[config.mk]
export PLATFORM = asap7
export DESIGN_NAME = ysyx_25020042_exec_ctrl
export DESIGN_NICKNAME = d
export VERILOG_FILES = /design/src/rtl/ysyx_25020042_exec_ctrl.sv
export SDC_FILE = /design/constraint.sdc
export NUM_CORES = 1
export LEC_CHECK = 0
export ABC_AREA = 1
export BUFFER_PORTS_ARGS = -buffer_cell BUFx2_ASAP7_75t_R
export CORE_UTILIZATION = 57
export CORNER = WC
export CTS_BUF_LIST = BUFx8_ASAP7_75t_R BUFx16f_ASAP7_75t_R
export DETAILED_ROUTE_END_ITERATION = 8
export GPL_ROUTABILITY_DRIVEN = 1
export PLACE_DENSITY = 0.92
export REMOVE_ABC_BUFFERS = 1
export SLEW_MARGIN = 10
export SYNTH_ARGS = -nofsm -noshare
export SYNTH_HDL_FRONTEND = slang
export SYNTH_SLANG_ARGS = --single-unit
[constraint.sdc]
# times in ps, capacitances in fF
create_clock -name clk -period 3060 [get_ports clk]
set_input_delay 153 -clock clk [delete_from_list [all_inputs] [get_ports clk]]
set_output_delay 153 -clock clk [all_outputs]
set_load 5 [all_outputs]
[src/rtl/ysyx_25020042_exec_ctrl.sv]
// Multi-cycle NPC sequencer: fetch, decode, execute, load access and writeback, one instruction
// at a time. Owns the PC and latches the instruction, load data and writeback result.
module ysyx_25020042_exec_ctrl #(
   parameter int unsigned      WIDTH    = 32,
   parameter logic [WIDTH-1:0] RESET_PC = 32'h8000_0000,
   parameter int unsigned      TIMEOUT  = 255
) (
   input  logic             clk,
   input  logic             rst,
   output logic             ifu_req,
   output logic [WIDTH-1:0] ifu_addr,
   input  logic             ifu_rvalid,
   input  logic [31:0]      ifu_rdata,
   output logic [31:0]      inst,
   input  logic [7:0]       dec_op,
   output logic [7:0]       alu_op,
   output logic [WIDTH-1:0] ram_data,
   input  logic [WIDTH-1:0] alu_out,
   input  logic             alu_jump,
   input  logic [WIDTH-1:0] alu_pc_next,
   output logic             lsu_req,
   output logic [WIDTH-1:0] lsu_addr,
   input  logic             lsu_rvalid,
   input  logic [WIDTH-1:0] lsu_rdata,
   output logic             rf_wen,
   output logic [WIDTH-1:0] rf_wdata,
   output logic [WIDTH-1:0] pc,
   output logic             trap
);

   typedef enum logic [2:0] {
      S_FETCH,
      S_DECODE,
      S_EXEC,
      S_MEM,
      S_WB,
      S_HALT
   } state_t;

   localparam logic [7:0] OP_LOAD     = 8'h03;
   localparam logic [7:0] TIMEOUT_CNT = 8'(TIMEOUT);

   state_t           state, state_d;
   logic [WIDTH-1:0] pc_q;
   logic [31:0]      inst_q;
   logic [WIDTH-1:0] ram_data_q;
   logic [WIDTH-1:0] result_q;
   logic [WIDTH-1:0] lsu_addr_q;
   logic [7:0]       wait_cnt;
   logic             trap_q;
   logic             op_legal;
   logic             wait_expired;

   assign op_legal     = dec_op inside {8'h01, 8'h02, OP_LOAD};
   // A response in the same cycle the counter reaches TIMEOUT still wins over the trap.
   assign wait_expired = (wait_cnt == TIMEOUT_CNT);

   // NOTE: every output and next-state value gets a default before the case so no latch is inferred.
   always_comb begin
      state_d = state;
      ifu_req = 1'b0;
      lsu_req = 1'b0;
      rf_wen  = 1'b0;
      alu_op  = 8'h00;
      case (state)
         S_FETCH: begin
            ifu_req = 1'b1;
            if (ifu_rvalid)        state_d = S_DECODE;
            else if (wait_expired) state_d = S_HALT;
         end
         S_DECODE: state_d = op_legal ? S_EXEC : S_HALT;
         S_EXEC: begin
            alu_op  = dec_op;
            state_d = (dec_op == OP_LOAD) ? S_MEM : S_WB;
         end
         S_MEM: begin
            lsu_req = 1'b1;
            alu_op  = OP_LOAD;
            if (lsu_rvalid)        state_d = S_WB;
            else if (wait_expired) state_d = S_HALT;
         end
         S_WB: begin
            rf_wen  = 1'b1;
            alu_op  = dec_op;
            state_d = S_FETCH;
         end
         S_HALT:  state_d = S_HALT;
         default: state_d = S_HALT;
      endcase
      // Requests stay low for the whole reset interval, not just after the first edge.
      if (rst) begin
         ifu_req = 1'b0;
         lsu_req = 1'b0;
         rf_wen  = 1'b0;
      end
   end

   // NOTE: sequential state uses non-blocking assignments so all registers update from pre-edge values.
   always_ff @(posedge clk or posedge rst) begin
      if (rst) begin
         state      <= S_FETCH;
         pc_q       <= RESET_PC;
         inst_q     <= '0;
         ram_data_q <= '0;
         result_q   <= '0;
         lsu_addr_q <= '0;
         wait_cnt   <= '0;
         trap_q     <= 1'b0;
      end else begin
         state <= state_d;
         case (state)
            S_FETCH: begin
               if (ifu_rvalid)        inst_q   <= ifu_rdata;
               else if (wait_expired) trap_q   <= 1'b1;
               else                   wait_cnt <= wait_cnt + 8'd1;
            end
            S_DECODE: begin
               if (!op_legal) trap_q <= 1'b1;
            end
            S_EXEC: begin
               result_q <= alu_out;
               if (dec_op == OP_LOAD) begin
                  lsu_addr_q <= alu_out;
                  wait_cnt   <= '0;
               end
            end
            S_MEM: begin
               if (lsu_rvalid) begin
                  ram_data_q <= lsu_rdata;
                  result_q   <= lsu_rdata;
               end else if (wait_expired) begin
                  trap_q <= 1'b1;
               end else begin
                  wait_cnt <= wait_cnt + 8'd1;
               end
            end
            S_WB: begin
               pc_q     <= alu_jump ? alu_pc_next : pc_q + WIDTH'(4);
               wait_cnt <= '0;
            end
            default: ;
         endcase
      end
   end

   assign ifu_addr = pc_q;
   assign pc       = pc_q;
   assign inst     = inst_q;
   assign ram_data = ram_data_q;
   assign lsu_addr = lsu_addr_q;
   assign rf_wdata = result_q;
   assign trap     = trap_q;

endmodule

[asap7_excerpts/config.mk]
# Excerpt of asap7/config.mk
# A value set with ?= is a default, which the design's own settings replace.
export DONT_USE_CELLS          = *x1p*_ASAP7* *xp*_ASAP7*
export DONT_USE_CELLS          += SDF* ICG*
export MIN_ROUTING_LAYER       ?= M2
export MIN_CLK_ROUTING_LAYER   ?= M4
export MAX_ROUTING_LAYER       ?= M7
[asap7_excerpts/tech.lef]
# Excerpt of asap7/lef/asap7_tech_1x_201209.lef
LAYER M2
  TYPE ROUTING ;
  DIRECTION HORIZONTAL ;
  WIDTH 0.018 ;
  PITCH 0.045 0.036 ;
END M2
LAYER M3
  TYPE ROUTING ;
  DIRECTION VERTICAL ;
  PITCH 0.036 ;
  WIDTH 0.018 ;
END M3
LAYER M4
  TYPE ROUTING ;
  DIRECTION HORIZONTAL ;
  PITCH 0.048 ;
  WIDTH 0.024 ;
END M4
LAYER M5
  TYPE ROUTING ;
  DIRECTION VERTICAL ;
  PITCH 0.048 ;
  WIDTH 0.024 ;
END M5
LAYER M6
  TYPE ROUTING ;
  DIRECTION HORIZONTAL ;
  PITCH 0.064 ;
  WIDTH 0.032 ;
END M6
LAYER M7
  TYPE ROUTING ;
  DIRECTION VERTICAL ;
  PITCH 0.064 ;
  WIDTH 0.032 ;
  TYPE ROUTING ;
  DIRECTION VERTICAL ;
END M7
# Excerpt of asap7/lef/asap7sc7p5t_28_R_1x_220121a.lef
SITE asap7sc7p5t
  CLASS CORE ;
  SIZE 0.054 BY 0.270 ;
END asap7sc7p5t
[asap7_excerpts/setRC.tcl]
# Excerpt of asap7/setRC.tcl
# kohm/um and fF/um, for estimates until the routed wires are extracted.
set_layer_rc -layer M2 -resistance 4.62311E-02 -capacitance 1.84542E-01
set_layer_rc -layer M3 -resistance 3.63251E-02 -capacitance 1.53955E-01
set_layer_rc -layer M4 -resistance 2.03083E-02 -capacitance 1.89434E-01
set_layer_rc -layer M5 -resistance 1.93005E-02 -capacitance 1.71593E-01
set_layer_rc -layer M6 -resistance 1.18619E-02 -capacitance 1.76146E-01
set_layer_rc -layer M7 -resistance 1.25311E-02 -capacitance 1.47030E-01
set_wire_rc -signal -resistance 3.23151E-02 -capacitance 1.73323E-01
set_wire_rc -clock -resistance 5.13971E-02 -capacitance 1.44549E-01
[asap7_excerpts/cells.lib]
/* An excerpt, not the whole library; the values are those that the flow read. Cells: for some kinds
   of gate, the type with the most instances after synthesis of the first run. Some cells of the
   worst setup path after layout of the first run are included. Delay tables are given for some arcs
   of that path, cut to the rows and columns near its slews and loads. Further tables are examples,
   with their first few index points only. All files have the units and conditions of the first.
   Other cells, attributes and tables are omitted. */
/* asap7/lib/NLDM/asap7sc7p5t_AO_RVT_SS_nldm_211120.lib.gz */
library (asap7sc7p5t_AO_RVT_SS_nldm_211120) {
  delay_model : table_lookup;
  capacitive_load_unit (1,ff);
  leakage_power_unit : "1pW";
  time_unit : "1ps";
  voltage_unit : "1V";
  nom_temperature : 100;
  nom_voltage : 0.63;
  operating_conditions (PVT_0P63V_100C) {
    process : 1;
    temperature : 100;
    voltage : 0.63;
  }
  lu_table_template (delay_template_7x7_x1) {
    variable_1 : input_net_transition;
    variable_2 : total_output_net_capacitance;
  }
  power_lut_template (power_template_7x7_x1) {
    variable_1 : input_transition_time;
    variable_2 : total_output_net_capacitance;
  }
  cell (AO21x1_ASAP7_75t_R) {
    area : 0.08748;
    leakage_power () {
      value : 1595.57;
    }
    pin (Y) {
      direction : output;
      function : "(A1 * A2) + (B)";
      max_capacitance : 46.08;
      timing () {
        related_pin : "A2";
        timing_sense : positive_unate;
        timing_type : combinational;
        cell_rise (delay_template_7x7_x1) {
          index_1 ("80, 160");
          index_2 ("0.72, 1.44");
          values ( \
            "42.3147, 47.6701", \
            "53.1456, 58.6693" \
          );
        }
      }
      internal_power () {
        related_pin : "B";
        when : "(!A1 * !A2)";
        rise_power (power_template_7x7_x1) {
          index_1 ("5, 10, 20");
          index_2 ("0.72, 1.44");
          values ( \
            "0.0825674, 0.085276", \
            "0.0801757, 0.0829891", \
            "0.0757783, 0.0782676" \
          );
        }
      }
    }
    pin (A1) {
      direction : input;
      capacitance : 0.514506;
    }
    pin (A2) {
      direction : input;
      capacitance : 0.528252;
    }
    pin (B) {
      direction : input;
      capacitance : 0.529141;
    }
  }
}
/* asap7/lib/NLDM/asap7sc7p5t_INVBUF_RVT_SS_nldm_220122.lib.gz */
library (asap7sc7p5t_INVBUF_RVT_SS_nldm_211120) {
  lu_table_template (delay_template_7x7_x1) {
    variable_1 : input_net_transition;
    variable_2 : total_output_net_capacitance;
  }
  cell (BUFx2_ASAP7_75t_R) {
    area : 0.0729;
    pin (Y) {
      direction : output;
      function : "A";
      max_capacitance : 92.16;
      timing () {
        related_pin : "A";
        timing_sense : positive_unate;
        timing_type : combinational;
        cell_rise (delay_template_7x7_x1) {
          index_1 ("160, 320");
          index_2 ("11.52, 23.04");
          values ( \
            "95.437, 132.318", \
            "115.442, 152.355" \
          );
        }
      }
    }
    pin (A) {
      direction : input;
      capacitance : 0.5065;
    }
  }
  cell (INVx1_ASAP7_75t_R) {
    area : 0.04374;
    leakage_power () {
      value : 707.158;
    }
    pin (Y) {
      direction : output;
      function : "!A";
      max_capacitance : 46.08;
      timing () {
        related_pin : "A";
        timing_sense : negative_unate;
        timing_type : combinational;
        cell_rise (delay_template_7x7_x1) {
          index_1 ("80, 160");
          index_2 ("11.52, 23.04");
          values ( \
            "107.323, 180.453", \
            "137.845, 211.234" \
          );
        }
      }
    }
    pin (A) {
      direction : input;
      capacitance : 0.578766;
    }
  }
}
/* asap7/lib/NLDM/asap7sc7p5t_SEQ_RVT_SS_nldm_220123.lib */
library (asap7sc7p5t_SEQ_RVT_SS_nldm_220123) {
  lu_table_template (delay_template_7x7) {
    variable_1 : input_net_transition;
    variable_2 : total_output_net_capacitance;
  }
  power_lut_template (passive_power_template_7x1) {
    variable_1 : input_transition_time;
  }
  cell (DFFASRHQNx1_ASAP7_75t_R) {
    area : 0.37908;
    leakage_power () {
      value : 4004.39;
    }
    pin (QN) {
      direction : output;
      function : "IQN";
      max_capacitance : 46.08;
      timing () {
        related_pin : "CLK";
        timing_sense : non_unate;
        timing_type : rising_edge;
        cell_fall (delay_template_7x7) {
          index_1 ("20, 40");
          index_2 ("2.88, 5.76, 11.52");
          values ( \
            "109.433, 129.978, 162.66", \
            "116.347, 136.878, 169.595" \
          );
        }
      }
    }
    pin (CLK) {
      direction : input;
      capacitance : 0.433982;
      internal_power () {
        when : "(!D * !RESETN * !SETN * !QN)";
        rise_power (passive_power_template_7x1) {
          index_1 ("5, 10");
          values ( \
            "0.212268, 0.210696" \
          );
        }
      }
    }
    pin (D) {
      direction : input;
      capacitance : 0.527811;
    }
    pin (RESETN) {
      direction : input;
      capacitance : 0.704025;
    }
    pin (SETN) {
      direction : input;
      capacitance : 1.02641;
    }
    ff (IQN,IQNN) {
      clear : "!SETN";
      clocked_on : "CLK";
      next_state : "!D";
      preset : "!RESETN";
    }
  }
}
/* asap7/lib/NLDM/asap7sc7p5t_SIMPLE_RVT_SS_nldm_211120.lib.gz */
library (asap7sc7p5t_SIMPLE_RVT_SS_nldm_211120) {
  lu_table_template (delay_template_7x7_x1) {
    variable_1 : input_net_transition;
    variable_2 : total_output_net_capacitance;
  }
  cell (NAND2x1_ASAP7_75t_R) {
    area : 0.08748;
    pin (Y) {
      direction : output;
      function : "(!A) + (!B)";
      max_capacitance : 46.08;
      timing () {
        related_pin : "A";
        timing_sense : negative_unate;
        timing_type : combinational;
        cell_rise (delay_template_7x7_x1) {
          index_1 ("160, 320");
          index_2 ("11.52, 23.04, 46.08");
          values ( \
            "143.096, 216.843, 363.528", \
            "195.538, 278.349, 425.004" \
          );
        }
      }
    }
    pin (A) {
      direction : input;
      capacitance : 0.924899;
    }
    pin (B) {
      direction : input;
      capacitance : 0.924444;
    }
  }
  cell (NOR2x2_ASAP7_75t_R) {
    area : 0.1458;
    pin (Y) {
      direction : output;
      function : "(!A * !B)";
      max_capacitance : 92.16;
      timing () {
        related_pin : "A";
        timing_sense : negative_unate;
        timing_type : combinational;
        cell_fall (delay_template_7x7_x1) {
          index_1 ("160, 320");
          index_2 ("23.04, 46.08, 92.16");
          values ( \
            "124.331, 180.395, 291.219", \
            "172.747, 242.665, 354.188" \
          );
        }
      }
    }
    pin (A) {
      direction : input;
      capacitance : 1.81013;
    }
    pin (B) {
      direction : input;
      capacitance : 1.92722;
    }
  }
}
# --- Yosys cells after proc, flatten, opt, wreduce, memory -nomap -nowiden ---
# Cells that the tools add are included.
classes:
  n_reduce_logical: 12
  muxes: 26
  add_sub_neg: 2
  n_eq_ne: 13
op_table:
  columns: ["op", "count"]
  rows:
  - ["32-bit 2-to-1 mux", 2]
  - ["32-bit one-hot mux with 2 select lines", 1]
  - ["32-bit by 3-bit adder with 32-bit output, second input constant", 1]
  - ["8-bit 2-to-1 mux", 4]
  - ["8-bit one-hot mux with 4 select lines", 1]
  - ["8-bit by 2-bit == test with 1-bit output, second input constant", 2]
  - ["8-bit one-hot mux with 2 select lines", 1]
  - ["3-bit 2-to-1 mux", 5]
  - ["3-bit one-hot mux with 5 select lines", 1]
  - ["1-bit 2-to-1 mux", 10]
  - ["2-bit inequality test, second input constant", 5]
  - ["8-bit by 1-bit adder with 8-bit output, second input constant", 1]
  - ["8-bit by 1-bit == test with 1-bit output, second input constant", 1]
  - ["8-bit == test, second input constant", 1]
  - ["2-bit AND reduction", 4]
  - ["4-bit AND reduction", 2]
  - ["3-bit by 2-bit == test with 1-bit output, second input constant", 2]
  - ["3-bit nonzero test", 2]
  - ["4-bit nonzero test", 1]
  - ["3-bit by 1-bit == test with 1-bit output, second input constant", 1]
  - ["3-bit == test, second input constant", 1]
  - ["3-bit logical NOT", 1]
  - ["1-bit one-hot mux with 3 select lines", 1]
  - ["2-bit nonzero test", 1]
  - ["2-bit OR reduction", 1]
totals:
  elab_cells: 61
  reg_bits: 172
  inputBits: 141

# --- Logic depth before layout (Yosys ltp) ---
# Gate-level depths: netlist of the first run.
logic_depth:
  depth_word: 4
  mapped_depth: 9

# --- Least setup slack after synthesis of the first run ---
# OpenSTA, ideal clock, no wires.
synth_path:
  kind: "input-to-output"
  startpoint: "input rst"
  endpoint: "output lsu_req"
  path_buffers: 0
  t_required_ps: 2907.0
  stages: 2
  arrival_time_ps: 1150.9
  path_slack_ps: 1756.1
  cell_sequence: "INVx1 > AND2x2"
synth_between:
  elab_chain_cells: 1
synth_rtl:
  columns: ["item", "line", "source"]
  rows:
  - ["start, declared", "9", "input logic rst,"]
  - ["1-bit 2-to-1 mux", "91", "if (rst) begin"]
  - ["end, declared", "21", "output logic lsu_req,"]
# No other way between the ends.

# --- Worst setup path in the final report of the first run ---
layout_path:
  startpoint: "register state[0]"
  endpoint: "register lsu_addr_q[21] (netlist: lsu_addr[21])"
layout_between:
  elab_chain_cells: 2
layout_rtl:
  columns: ["item", "line", "source"]
  rows:
  - ["start, declared", "43", "state_t state, state_d;"]
  - ["start signal, assigned", "110", "state <= state_d;"]
  - ["3-bit by 2-bit == test with 1-bit output", "111", "case (state)"]
  - ["2-bit AND reduction (no line)", null, null]
  - ["end signal, assigned", "123", "lsu_addr_q <= alu_out;"]
  - ["end, declared", "48", "logic [WIDTH-1:0] lsu_addr_q;"]
# No other way between the ends.
# A chain may end at the register's enable or synchronous reset.

# --- Use of the excerpt's cells after synthesis of the first run ---
synth_cell_usage:
  columns: ["cell_type", "count", "total_area_um2"]
  rows:
  - ["INVx1", 192, 8.398]
  - ["DFFASRHQNx1", 172, 65.202]
  - ["AO21x1", 168, 14.697]
  - ["BUFx2", 65, 4.738]
  - ["NAND2x1", 56, 4.899]
  - ["NOR2x2", 6, 0.875]
  - ["types not in the excerpt (26)", 419, 42.821]
  - ["all cells", 1078, 141.630]

# --- Slew, load and delay along the final worst setup path of the first run ---
# With extracted wires. A load is pins plus wire; the timer also models wire resistance, so a delay can differ from the table's value at that load.
layout_launch:
  kind: "reg-to-reg"
  launch_clock_arrival_ps: 114.4
layout_arcs:
  columns: ["cell_type", "arc", "edge_in_out", "input_wire_delay_ps", "input_slew_ps", "fanout", "output_load_fF", "arc_delay_ps", "out_arrival_ps"]
  rows:
  - ["DFFASRHQNx1", "CLK -> QN", "rise -> fall", 0.0, 23.0, 8, 7.55, 140.8, 255.2]
  - ["INVx1", "A -> Y", "fall -> rise", 0.8, 107.3, 15, 12.86, 125.2, 381.1]
  - ["NOR2x2", "A -> Y", "rise -> fall", 0.4, 203.5, 34, 25.51, 139.5, 521.0]
  - ["NAND2x1", "A -> Y", "fall -> rise", 0.7, 179.5, 16, 12.44, 153.4, 675.2]
  - ["BUFx2", "A -> Y", "rise -> rise", 2.4, 216.9, 19, 13.67, 107.4, 785.0]
  - ["AO21x1", "A2 -> Y", "rise -> rise", 4.0, 111.6, 1, 0.65, 46.0, 835.0]
layout_path_end:
  arrival_time_ps: 835.1
  t_required_ps: 3139.1
  path_slack_ps: 2304.0

==> results of run 1 <==
==> cells by family (layout without fill, tap and decap cells) <==
logic type,count (synthesis),count (layout)
other cells,1,172
buf+inv,277,579
flops,172,172
xor+xnor,7,7
compound gates,299,299
simple gates,322,322
==> report_power, final <==
part	internal, mW	leakage, nW	total, mW	switching, mW
Sequential	0.0406	443	0.0421	0.00106
Combinational	0.00527	1370	0.0150	0.00833
Clock	0.0330	158	0.0603	0.0271
Total	0.0789	1970	0.117	0.0365
==> layout make-up <==
| class | instances | area [um2] | area share |
|---|---|---|---|
| inverters | 197 | 8.777 | 0.04875 |
| repair buffers | 350 | 25.63 | 0.1424 |
| tie cells | 172 | 7.523 | 0.04178 |
| clock inverters | 15 | 3.455 | 0.01919 |
| well taps | 116 | 3.383 | 0.01879 |
| flip-flops and latches | 172 | 65.20 | 0.3621 |
| multi-input cells | 628 | 60.77 | 0.3375 |
| clock buffers | 17 | 5.307 | 0.02948 |
==> state kept, by name, summed over array words and instances, names as in the netlist <==
name	flops
lsu_addr	32
rf_wdata	32
ifu_addr	32
state	3
inst	32
wait_cnt	8
ram_data	32
trap	1
==> synthesized netlist by cell type, types with 7 or more instances <==
master,number,share of area
INVx1,192,0.059
DFFASRHQNx1,172,0.46
AO21x1,168,0.10
NOR2x1,157,0.097
BUFx2,65,0.033
NAND2x1,56,0.035
OAI21x1,49,0.040
AND3x1,43,0.027
AND2x2,32,0.020
AO21x2,28,0.020
OA21x2,24,0.017
AO22x1,14,0.013
AOI21x1,9,0.0074
BUFx3,8,0.0049
NAND2x2,7,0.0072
==> worst max-delay path: stages (launching register included) <==
cell         delay [ps]
DFFASRHQNx1         141
INVx1               125
NOR2x2              140
NAND2x1             153
BUFx2               107
AO21x1               46
==> final timing paths <==
kind | end | depth (start not counted) | start | slack (ps)
worst min register to register | wait_cnt[7] | 1 | wait_cnt[7] | 86
worst min-delay path | ram_data[10] | 2 | lsu_rdata[10] | 66
worst max-delay path | lsu_addr[21] | 5 | state[0] | 2304
max in group asynchronous | ram_data[8] | 4 | rst | 2619
worst max register to register | lsu_addr[21] | 5 | state[0] | 2304
min in group asynchronous | ifu_addr[2] | 2 | rst | 77
==> through the flow <==
stage                     setup WS (ps)  cell area (um2)  power (mW)  std cells
after floorplan                    1756            142.2     0.05251       1169
after global placement             2353            171.3     0.05764       1635
after detailed placement           2324            171.3     0.05778       1635
after CTS                          2321            180.0      0.1175       1667
after global routing               2284            180.0      0.1201       1667
final                              2304            180.0      0.1174       1667
==> metal layers <==
layer,track usage,vias to the layer above,wire (um)
M1,-,4099,-
M2,0.3075,5992,1127
M3,0.2542,1094,1647
M4,0.05028,182,579
M5,0.04071,0,159
M6,0,0,0
M7,0,-,0
==> results.txt, run 1 <==
outcome = completed
postcts setup bufs = 0
RSZ-0062 raised after global routing = false
CTS Buf Count = 17
nets = 1679
peak supply drop = 521.5 uV
GPL Wtd Cong = 0.5771
Power Dens Cells = 652.1 mW/mm2
Warnings, synthesis = 1
Antenna Violating Nets Remaining = 0
Mapped Cells = 1078
Final Hold Vio Count = 0
arrival time at the worst endpoint = 835 ps
cell area after synthesis = 141.6 um2
Synth Register Bits = 172
Routed WL per cell = 2.108 um
post-synthesis async set-or-reset flop share = 1.000
IO buf count = 344
Sink Count = 172
CTS Buffer Depth = 2
Die W = 17.76 um
Ant. Diodes = 0
Hold Crit Class = in -> reg
CTS Hold Buffers Added = 0
relative slew slack = 0.1485
Final Core Density = 0.7317
# fillers = 1177
post-synthesis adder-cell area fraction = 0
first-pass GRT wire length = 5378 um
critical path type = reg -> reg
Clk Latency, worst-skew pair = 114 ps
die extent in y = 17.76 um
Final Cycle Share = 0.2470
io pins = 345
Initial Util = 0.5755
largest net degree at the start of global routing = 73
CTS tree = built
H-Tree Level Count = 4
commonest non-fill, non-tap cells in the layout = BUFx2, INVx1, DFFASRHQNx1, TIEHIx1, AO21x1
simple-gate share of the synthesized area = 0.2120
num rows = 58
starting DRC count in detailed routing = 363
Total Wirelength = 3514 um
complex-gate fraction of the synthesized area = 0.2092
GRT overflow = 0
Vias/cell = 6.819
area grow syn2layout = 27.13%
ratio of cells with drive above 1 in the final layout = 0.3204
Req. time, crit path = 3139 ps
main combinational cell family by area after synthesis = simple AND/OR/NAND/NOR gates
CP Capture Type = flop
clock-pin slew on the worst setup and hold paths = 28 ps
Slew @ Worst Pin = 272.5 ps
# setup viols final = 0
post-DP HPWL = 2641 um
All-Layer GR Usage = 0.1316
cell at the root of the clock tree = BUFx8
XOR/XNOR Fraction of Synth Area = 0.007927
Max Clock Freq = 1323 MHz
CTS resizes = 0
Tmin final = 756.0 ps
fin. max-slew vios = 0
commonest non-fill, non-tap cell in the layout = BUFx2
Top FF cell, synth = DFFASRHQNx1
Placeable Area = 246.1 um2
final setup TNS = 0 ps
Hold Slack = 65.64 ps
routed via count = 11370
die area = 315.5 um2
number of global-route vias before repair = 10360
Max FO, Critical Path = 34
clk_skew = 9.890 ps
max cap viols = 0
DRC viols = 0
register area share after synthesis = 0.4604
Leak = 1971 nW
critical path launch point type = flop
Cell variety after synth = 32
syn_area_per_cell = 0.1314 um2
Pre-antenna DRT Iters = 4
(Power assumes the default switching activity.)
==> inputs of run 2 (changes only) <==
--- a/config.mk
+++ b/config.mk
@@ -7,12 +7,12 @@
 export LEC_CHECK = 0
 export ABC_AREA = 1
 export BUFFER_PORTS_ARGS = -buffer_cell BUFx2_ASAP7_75t_R
-export CORE_UTILIZATION = 57
+export CORE_UTILIZATION = 53
 export CORNER = WC
 export CTS_BUF_LIST = BUFx8_ASAP7_75t_R BUFx16f_ASAP7_75t_R
 export DETAILED_ROUTE_END_ITERATION = 8
 export GPL_ROUTABILITY_DRIVEN = 1
-export PLACE_DENSITY = 0.92
+export PLACE_DENSITY = 0.86
 export REMOVE_ABC_BUFFERS = 1
 export SLEW_MARGIN = 10
 export SYNTH_ARGS = -nofsm -noshare
==> constraint.sdc (replaced) <==
# times in ps, capacitances in fF
create_clock -name clk -period 765 [get_ports clk]
set_input_delay 38.25 -clock clk [delete_from_list [all_inputs] [get_ports clk]]
set_output_delay 38.25 -clock clk [all_outputs]
set_load 5 [all_outputs]
==> results.txt, run 2 (same netlist as run 1, synthesis figures left out) <==
outcome = completed
# setup viols final = 0 (unchanged)
routed via count = 12610 (+11%)
Routed WL per cell = 2.094 um (-0.64%)
Clk Latency, worst-skew pair = 114 ps (about the same)
CP max-delay cell = DFFASRHQNx1
clk_skew = 9.523 ps (-0.3666 ps)
Pre-antenna DRT Iters = 4 (unchanged)
CTS tree = built
design area = 197.8 um2 (+9.9%)
WL M4 = 649 um (+12%)
nets = 1914 (+14%)
Pint = 0.3256 mW (+310%)
CTS resizes = 0 (unchanged)
Worst Setup EP = wait_cnt[7]
All-Layer GR Usage = 0.1398 (+0.008123)
Sequential Power Share = 0.350 (-0.009)
starting DRC count in detailed routing = 283 (-22%)
RR Startpoint = state[0]
Gate power share = 0.153 (+0.025)
worst reg2reg path depth = 7 (+2)
area grow syn2layout = 39.69%
Sink Count = 172 (unchanged)
Max FO, Critical Path = 33 (-2.9%)
Hold Slack = 0.1519 ps (-65.49 ps)
Die W = 18.35 um (+3.3%)
NetSw = 0.1490 mW (+310%)
Reg2Reg Setup Slack = 114 ps (-2190 ps)
GRT overflow = 0 (unchanged)
num rows = 60 (+3.4%)
worst path cell trace = INVx1 > NOR2x2 > BUFx2 > OAI21x1 > NAND3x1 > NOR2x1 > AOI21x1
# fillers = 1112 (-5.5%)
die extent in y = 18.35 um (+3.3%)
CP Capture Type = flop
Initial Util = 0.5361 (-0.03945)
Vias/cell = 6.618 (-3.0%)
first-pass GRT wire length = 6141 um (+14%)
Levels on crit path = 7 (+2)
fin. max-slew vios = 0 (unchanged)
IO buf count = 344 (unchanged)
final setup TNS = 0 ps (unchanged)
critical path launch point type = flop
Antenna Violating Nets Remaining = 0 (unchanged)
H-Tree Level Count = 4 (unchanged)
Hold Crit Class = in -> reg
CTS Buf Count = 17 (unchanged)
critical path type = reg -> reg
peak supply drop = 1809 uV (+250%)
clock-pin slew on the worst setup and hold paths = 22 ps (-6 ps)
cell at the root of the clock tree = BUFx8
arrival time at the worst endpoint = 728 ps (-107 ps)
DRC viols = 0 (unchanged)
sw frac = 0.3125 (+0.001243)
Max Clock Freq = 1535 MHz (+16%)
Ant. Diodes = 0 (unchanged)
number of global-route vias before repair = 11770 (+14%)
commonest non-fill, non-tap cells in the layout = BUFx2, INVx1, DFFASRHQNx1, TIEHIx1, AO21x1
min-delay src = ifu_rdata[31]
Total Wirelength = 3992 um (+14%)
ratio of cells with drive above 1 in the final layout = 0.4099 (+0.08942)
Leak = 2204 nW (+12%)
slowest cell delay on critical path = 135 ps (-19 ps)
CTS Buffer Depth = 2 (unchanged)
Crit Reg-Reg Endpoint = wait_cnt[7]
post-DP HPWL = 2625 um (-0.59%)
largest net degree at the start of global routing = 84 (+15%)
Slew @ Worst Pin = 237.0 ps (-35.47 ps)
Req. time, crit path = 842 ps (-2297 ps)
Tmin final = 651.4 ps (-104.6 ps)
relative slew slack = 0.2593 (+0.1108)
Final Power = 0.4769 mW (+310%)
Final Hold Vio Count = 0 (unchanged)
io pins = 345 (unchanged)
Placeable Area = 264.2 um2 (+7.4%)
Power Dens Cells = 2410 mW/mm2 (+270%)
GPL Wtd Cong = 0.5715 (-0.97%)
clock share of power = 0.496 (-0.018)
wire length on M3 = 1948 um (+18%)
Area after DPL = 171.7 um2 (+0.21%)
M2 wire length = 1217 um (+8.0%)
CP delay by family, top = buffers and inverters
Final Cycle Share = 0.8515 (+0.6044)
crit path launch = state[0]
die area = 336.6 um2 (+6.7%)
max cap viols = 0 (unchanged)
RSZ-0062 raised after global routing = false
commonest non-fill, non-tap cell in the layout = BUFx2
worst path bufs/invs = 2 (unchanged)
[run 2: cell type report]
| class | count | area, um2 | area share |
|---|---|---|---|
| clock buffer | 17 | 5.307 | 0.02683 |
| clock inverter | 15 | 3.645 | 0.01842 |
| inverter | 197 | 8.777 | 0.04437 |
| multi-input combinational | 628 | 60.77 | 0.3072 |
| sequential | 172 | 65.20 | 0.3296 |
| tap | 120 | 3.499 | 0.01769 |
| tie | 172 | 7.523 | 0.03803 |
| timing repair buffer | 585 | 43.11 | 0.2179 |
[run 2: per-layer routing]
metal  global-route usage  vias up  part of all wire
M3                 0.2815     1270              0.49
M1                      -     4569                 -
M4                0.05686      184              0.16
M2                 0.3087     6590              0.30
M7                      0        -                 0
M5                0.04201        0             0.044
M6                      0        0                 0
[run 2: timing repair]
action | 4_1_cts | 5_1_grt
endpoints found under the setup margin | 0 | 0
setup buffers | 0 | 0
hold buffers | 223 | 9
endpoints found under the hold margin | 202 | 9
[run 2: worst min path at each step]
stage,to,slack (ps),cells after the start
after floorplan,ifu_addr[17],44,2
after global placement,inst[15],74,2
after detailed placement,ifu_addr[25],75,3
after CTS,lsu_addr[26],0.03,4
after global routing,inst[15],0.7,4
final,inst[31],0.2,4
[run 2: worst min-delay path: stages]
cell	delay [ps]
BUFx2	23
BUFx2	26
BUFx2	26
AO21x1	29
[run 2: power by group through the flow]
stage                     combinational (mW)  clock [mW]  sequential [mW]
after detailed placement              0.0555           0            0.170
after global routing                  0.0761       0.244            0.167
final                                 0.0731       0.237            0.167
after global placement                0.0550           0            0.170
after floorplan                       0.0342           0            0.172
after CTS                             0.0706       0.238            0.167
[run 2: per-stage QoR]
stage | cells | utilization | setup WS [ps]
2_1_floorplan | 1169 | - | -321.2
3_3_place_gp | 1641 | 0.6497 | 145.7
3_5_place_dp | 1641 | 0.6497 | 135.3
4_1_cts | 1896 | 0.7451 | 125.9
5_1_grt | 1906 | 0.7488 | 93.13
6_report | 1906 | 0.7488 | 113.6
==> inputs of run 3 (changes only) <==
--- a/config.mk
+++ b/config.mk
@@ -7,12 +7,12 @@
 export LEC_CHECK = 0
 export ABC_AREA = 1
 export BUFFER_PORTS_ARGS = -buffer_cell BUFx2_ASAP7_75t_R
-export CORE_UTILIZATION = 53
+export CORE_UTILIZATION = 57
 export CORNER = WC
 export CTS_BUF_LIST = BUFx8_ASAP7_75t_R BUFx16f_ASAP7_75t_R
 export DETAILED_ROUTE_END_ITERATION = 8
 export GPL_ROUTABILITY_DRIVEN = 1
-export PLACE_DENSITY = 0.86
+export PLACE_DENSITY = 0.92
 export REMOVE_ABC_BUFFERS = 1
 export SLEW_MARGIN = 10
 export SYNTH_ARGS = -nofsm -noshare
==> constraint.sdc (replaced) <==
# times in ps, capacitances in fF
create_clock -name clk -period 840 [get_ports clk]
set_input_delay 42 -clock clk [delete_from_list [all_inputs] [get_ports clk]]
set_output_delay 42 -clock clk [all_outputs]
set_load 5 [all_outputs]
==> results.txt, run 3 (same netlist as run 1, synthesis figures left out) <==
outcome = completed
Tmin final = 647.1 ps (-4.312 ps)
critical path launch point type = flop
Crit Reg-Reg Endpoint = wait_cnt[7]
starting DRC count in detailed routing = 249 (-12%)
Vias/cell = 6.760 (+2.1%)
Reg2Reg Setup Slack = 193 ps (+79 ps)
Req. time, crit path = 925 ps (+83 ps)
critical path type = reg -> reg
number of global-route vias before repair = 12130 (+3.1%)
sw frac = 0.3171 (+0.004550)
Total Wirelength = 4100 um (+2.7%)
Routed WL per cell = 2.165 um (+3.4%)
die extent in y = 17.76 um (-3.2%)
commonest non-fill, non-tap cells in the layout = BUFx2, INVx1, DFFASRHQNx1, TIEHIx1, AO21x1
min-delay src = alu_out[24]
DRC viols = 0 (unchanged)
die area = 315.5 um2 (-6.3%)
Pint = 0.2980 mW (-8.5%)
clk_skew = 9.768 ps (+0.2451 ps)
Leak = 2194 nW (-0.45%)
NetSw = 0.1394 mW (-6.5%)
RR Startpoint = state[0]
Sink Count = 172 (unchanged)
peak supply drop = 1763 uV (-2.5%)
pre-CTS WS = 205.5 ps (+70.20 ps)
cell at the root of the clock tree = BUFx8
Antenna Violating Nets Remaining = 0 (unchanged)
Pre-antenna DRT Iters = 5 (+1)
post-DP HPWL = 2650 um (+0.94%)
Slew @ Worst Pin = 264.1 ps (+27.06 ps)
H-Tree Level Count = 4 (unchanged)
CTS Buffer Depth = 2 (unchanged)
RSZ-0062 raised after global routing = false
io pins = 345 (unchanged)
arrival time at the worst endpoint = 732 ps (+4 ps)
Initial Util = 0.5755 (+0.03945)
Ant. Diodes = 0 (unchanged)
Power Dens Cells = 2232 mW/mm2 (-7.4%)
All-Layer GR Usage = 0.1553 (+0.01555)
Final Power = 0.4395 mW (-7.8%)
clock-pin slew on the worst setup and hold paths = 23 ps (about the same)
final worst setup slack = 192.9 ps (+79.31 ps)
fin. max-slew vios = 0 (unchanged)
CTS tree = built
first-pass GRT wire length = 6350 um (+3.4%)
Final Cycle Share = 0.7703 (-0.08116)
commonest non-fill, non-tap cell in the layout = BUFx2
Final Hold Vio Count = 0 (unchanged)
worst reg2reg path depth = 7 (unchanged)
max cap viols = 0 (unchanged)
CP Capture Type = flop
Die W = 17.76 um (-3.2%)
relative slew slack = 0.1747 (-0.08458)
Placeable Area = 246.1 um2 (-6.9%)
num rows = 58 (-3.3%)
Max FO, Critical Path = 33 (unchanged)
routed via count = 12800 (+1.5%)
# setup viols final = 0 (unchanged)
area grow syn2layout = 39.06%
Max Used Layer = M6
Sequential Power Share = 0.347 (-0.003)
nets = 1906 (-0.42%)
GRT overflow = 0 (unchanged)
ratio of cells with drive above 1 in the final layout = 0.4072 (-0.002655)
GPL Wtd Cong = 0.5924 (+3.7%)
clock share of power = 0.503 (+0.007)
Hold Crit Depth = 4 (unchanged)
Max Clock Freq = 1545 MHz (+0.67%)
M2 wire length = 1186 um (-2.5%)
wire length on M3 = 2054 um (+5.4%)
WHS Endpoint = lsu_addr[24]
largest net degree at the start of global routing = 77 (-8.3%)
Hold Crit Class = in -> reg
IO buf count = 344 (unchanged)
Clk Latency, worst-skew pair = 116 ps (+2 ps)
CTS Buf Count = 17 (unchanged)
WL M4 = 687 um (+5.9%)
Gate power share = 0.151 (-0.002)
==> run 3: cell types whose count changed in the layout (fill, tap and decap cells not counted), sizes merged <==
cell and change:
BUF -8, CKINVDC -1, INV +1
==> run 3: cell type report <==
cell class | instances | area [um2]
Tap cell | 116 | 3.383
Clock inverter | 15 | 3.732
Tie cell | 172 | 7.523
Clock buffer | 17 | 5.307
Sequential cell | 172 | 65.20
Inverter | 197 | 8.777
Timing Repair Buffer | 577 | 42.25
Fill cell | 884 | 49.13
Multi-Input combinational cell | 628 | 60.77
==> run 3: repair_timing <==
item,4_1_cts,5_1_grt
hold endpoints to repair,194,1
hold buffers,225,1
gates resized for setup,0,0
setup buffers,0,0
==> run 3: power by group through the flow <==
| stage | Sequential (mW) | Clock [mW] | Combinational, mW |
|---|---|---|---|
| 2_1_floorplan | 0.156 | 0 | 0.0312 |
| 3_3_place_gp | 0.155 | 0 | 0.0502 |
| 3_5_place_dp | 0.155 | 0 | 0.0507 |
| 4_1_cts | 0.152 | 0.222 | 0.0645 |
| 5_1_grt | 0.152 | 0.228 | 0.0687 |
| 6_report | 0.152 | 0.221 | 0.0662 |
==> run 3: critical path, stage by stage (launching register included) <==
cell and delay [ps]:
DFFASRHQNx1 135, INVx1 111, NOR2x2 31, BUFx2 110
OAI21x1 60, NAND3x1 91, NOR2x1 45, AOI21x1 28
==> run 3: worst max path at each step <==
stage / end / slack (ps) / startpoint / cells past startpoint
2_1_floorplan: ifu_addr[31] / -250 / rst / 1
3_3_place_gp: wait_cnt[7] / 223 / state[0] / 7
3_5_place_dp: wait_cnt[7] / 206 / state[0] / 7
4_1_cts: wait_cnt[7] / 197 / state[0] / 7
5_1_grt: wait_cnt[7] / 174 / state[0] / 7
6_report: wait_cnt[7] / 193 / state[0] / 7
==> run 3: layer usage <==
layer,up-vias,track usage
M7,-,0
M6,0,0
M5,4,0.04299
M4,217,0.05580
M3,1410,0.3265
M2,6619,0.3374
M1,4553,-
==> run 3: per-stage QoR <==
stage               utilization  hold slack, ps  TNS (ps)  instance area (um2)  std cells
finish                   0.8003           2.830         0                196.9       1894
global route             0.8003           1.242         0                196.9       1894
CTS                      0.8000          0.3473         0                196.9       1893
detailed placement       0.6966           78.02         0                171.4       1636
global placement         0.6966           78.21         0                171.4       1636
floorplan                     -           47.56     -6305                142.2       1169
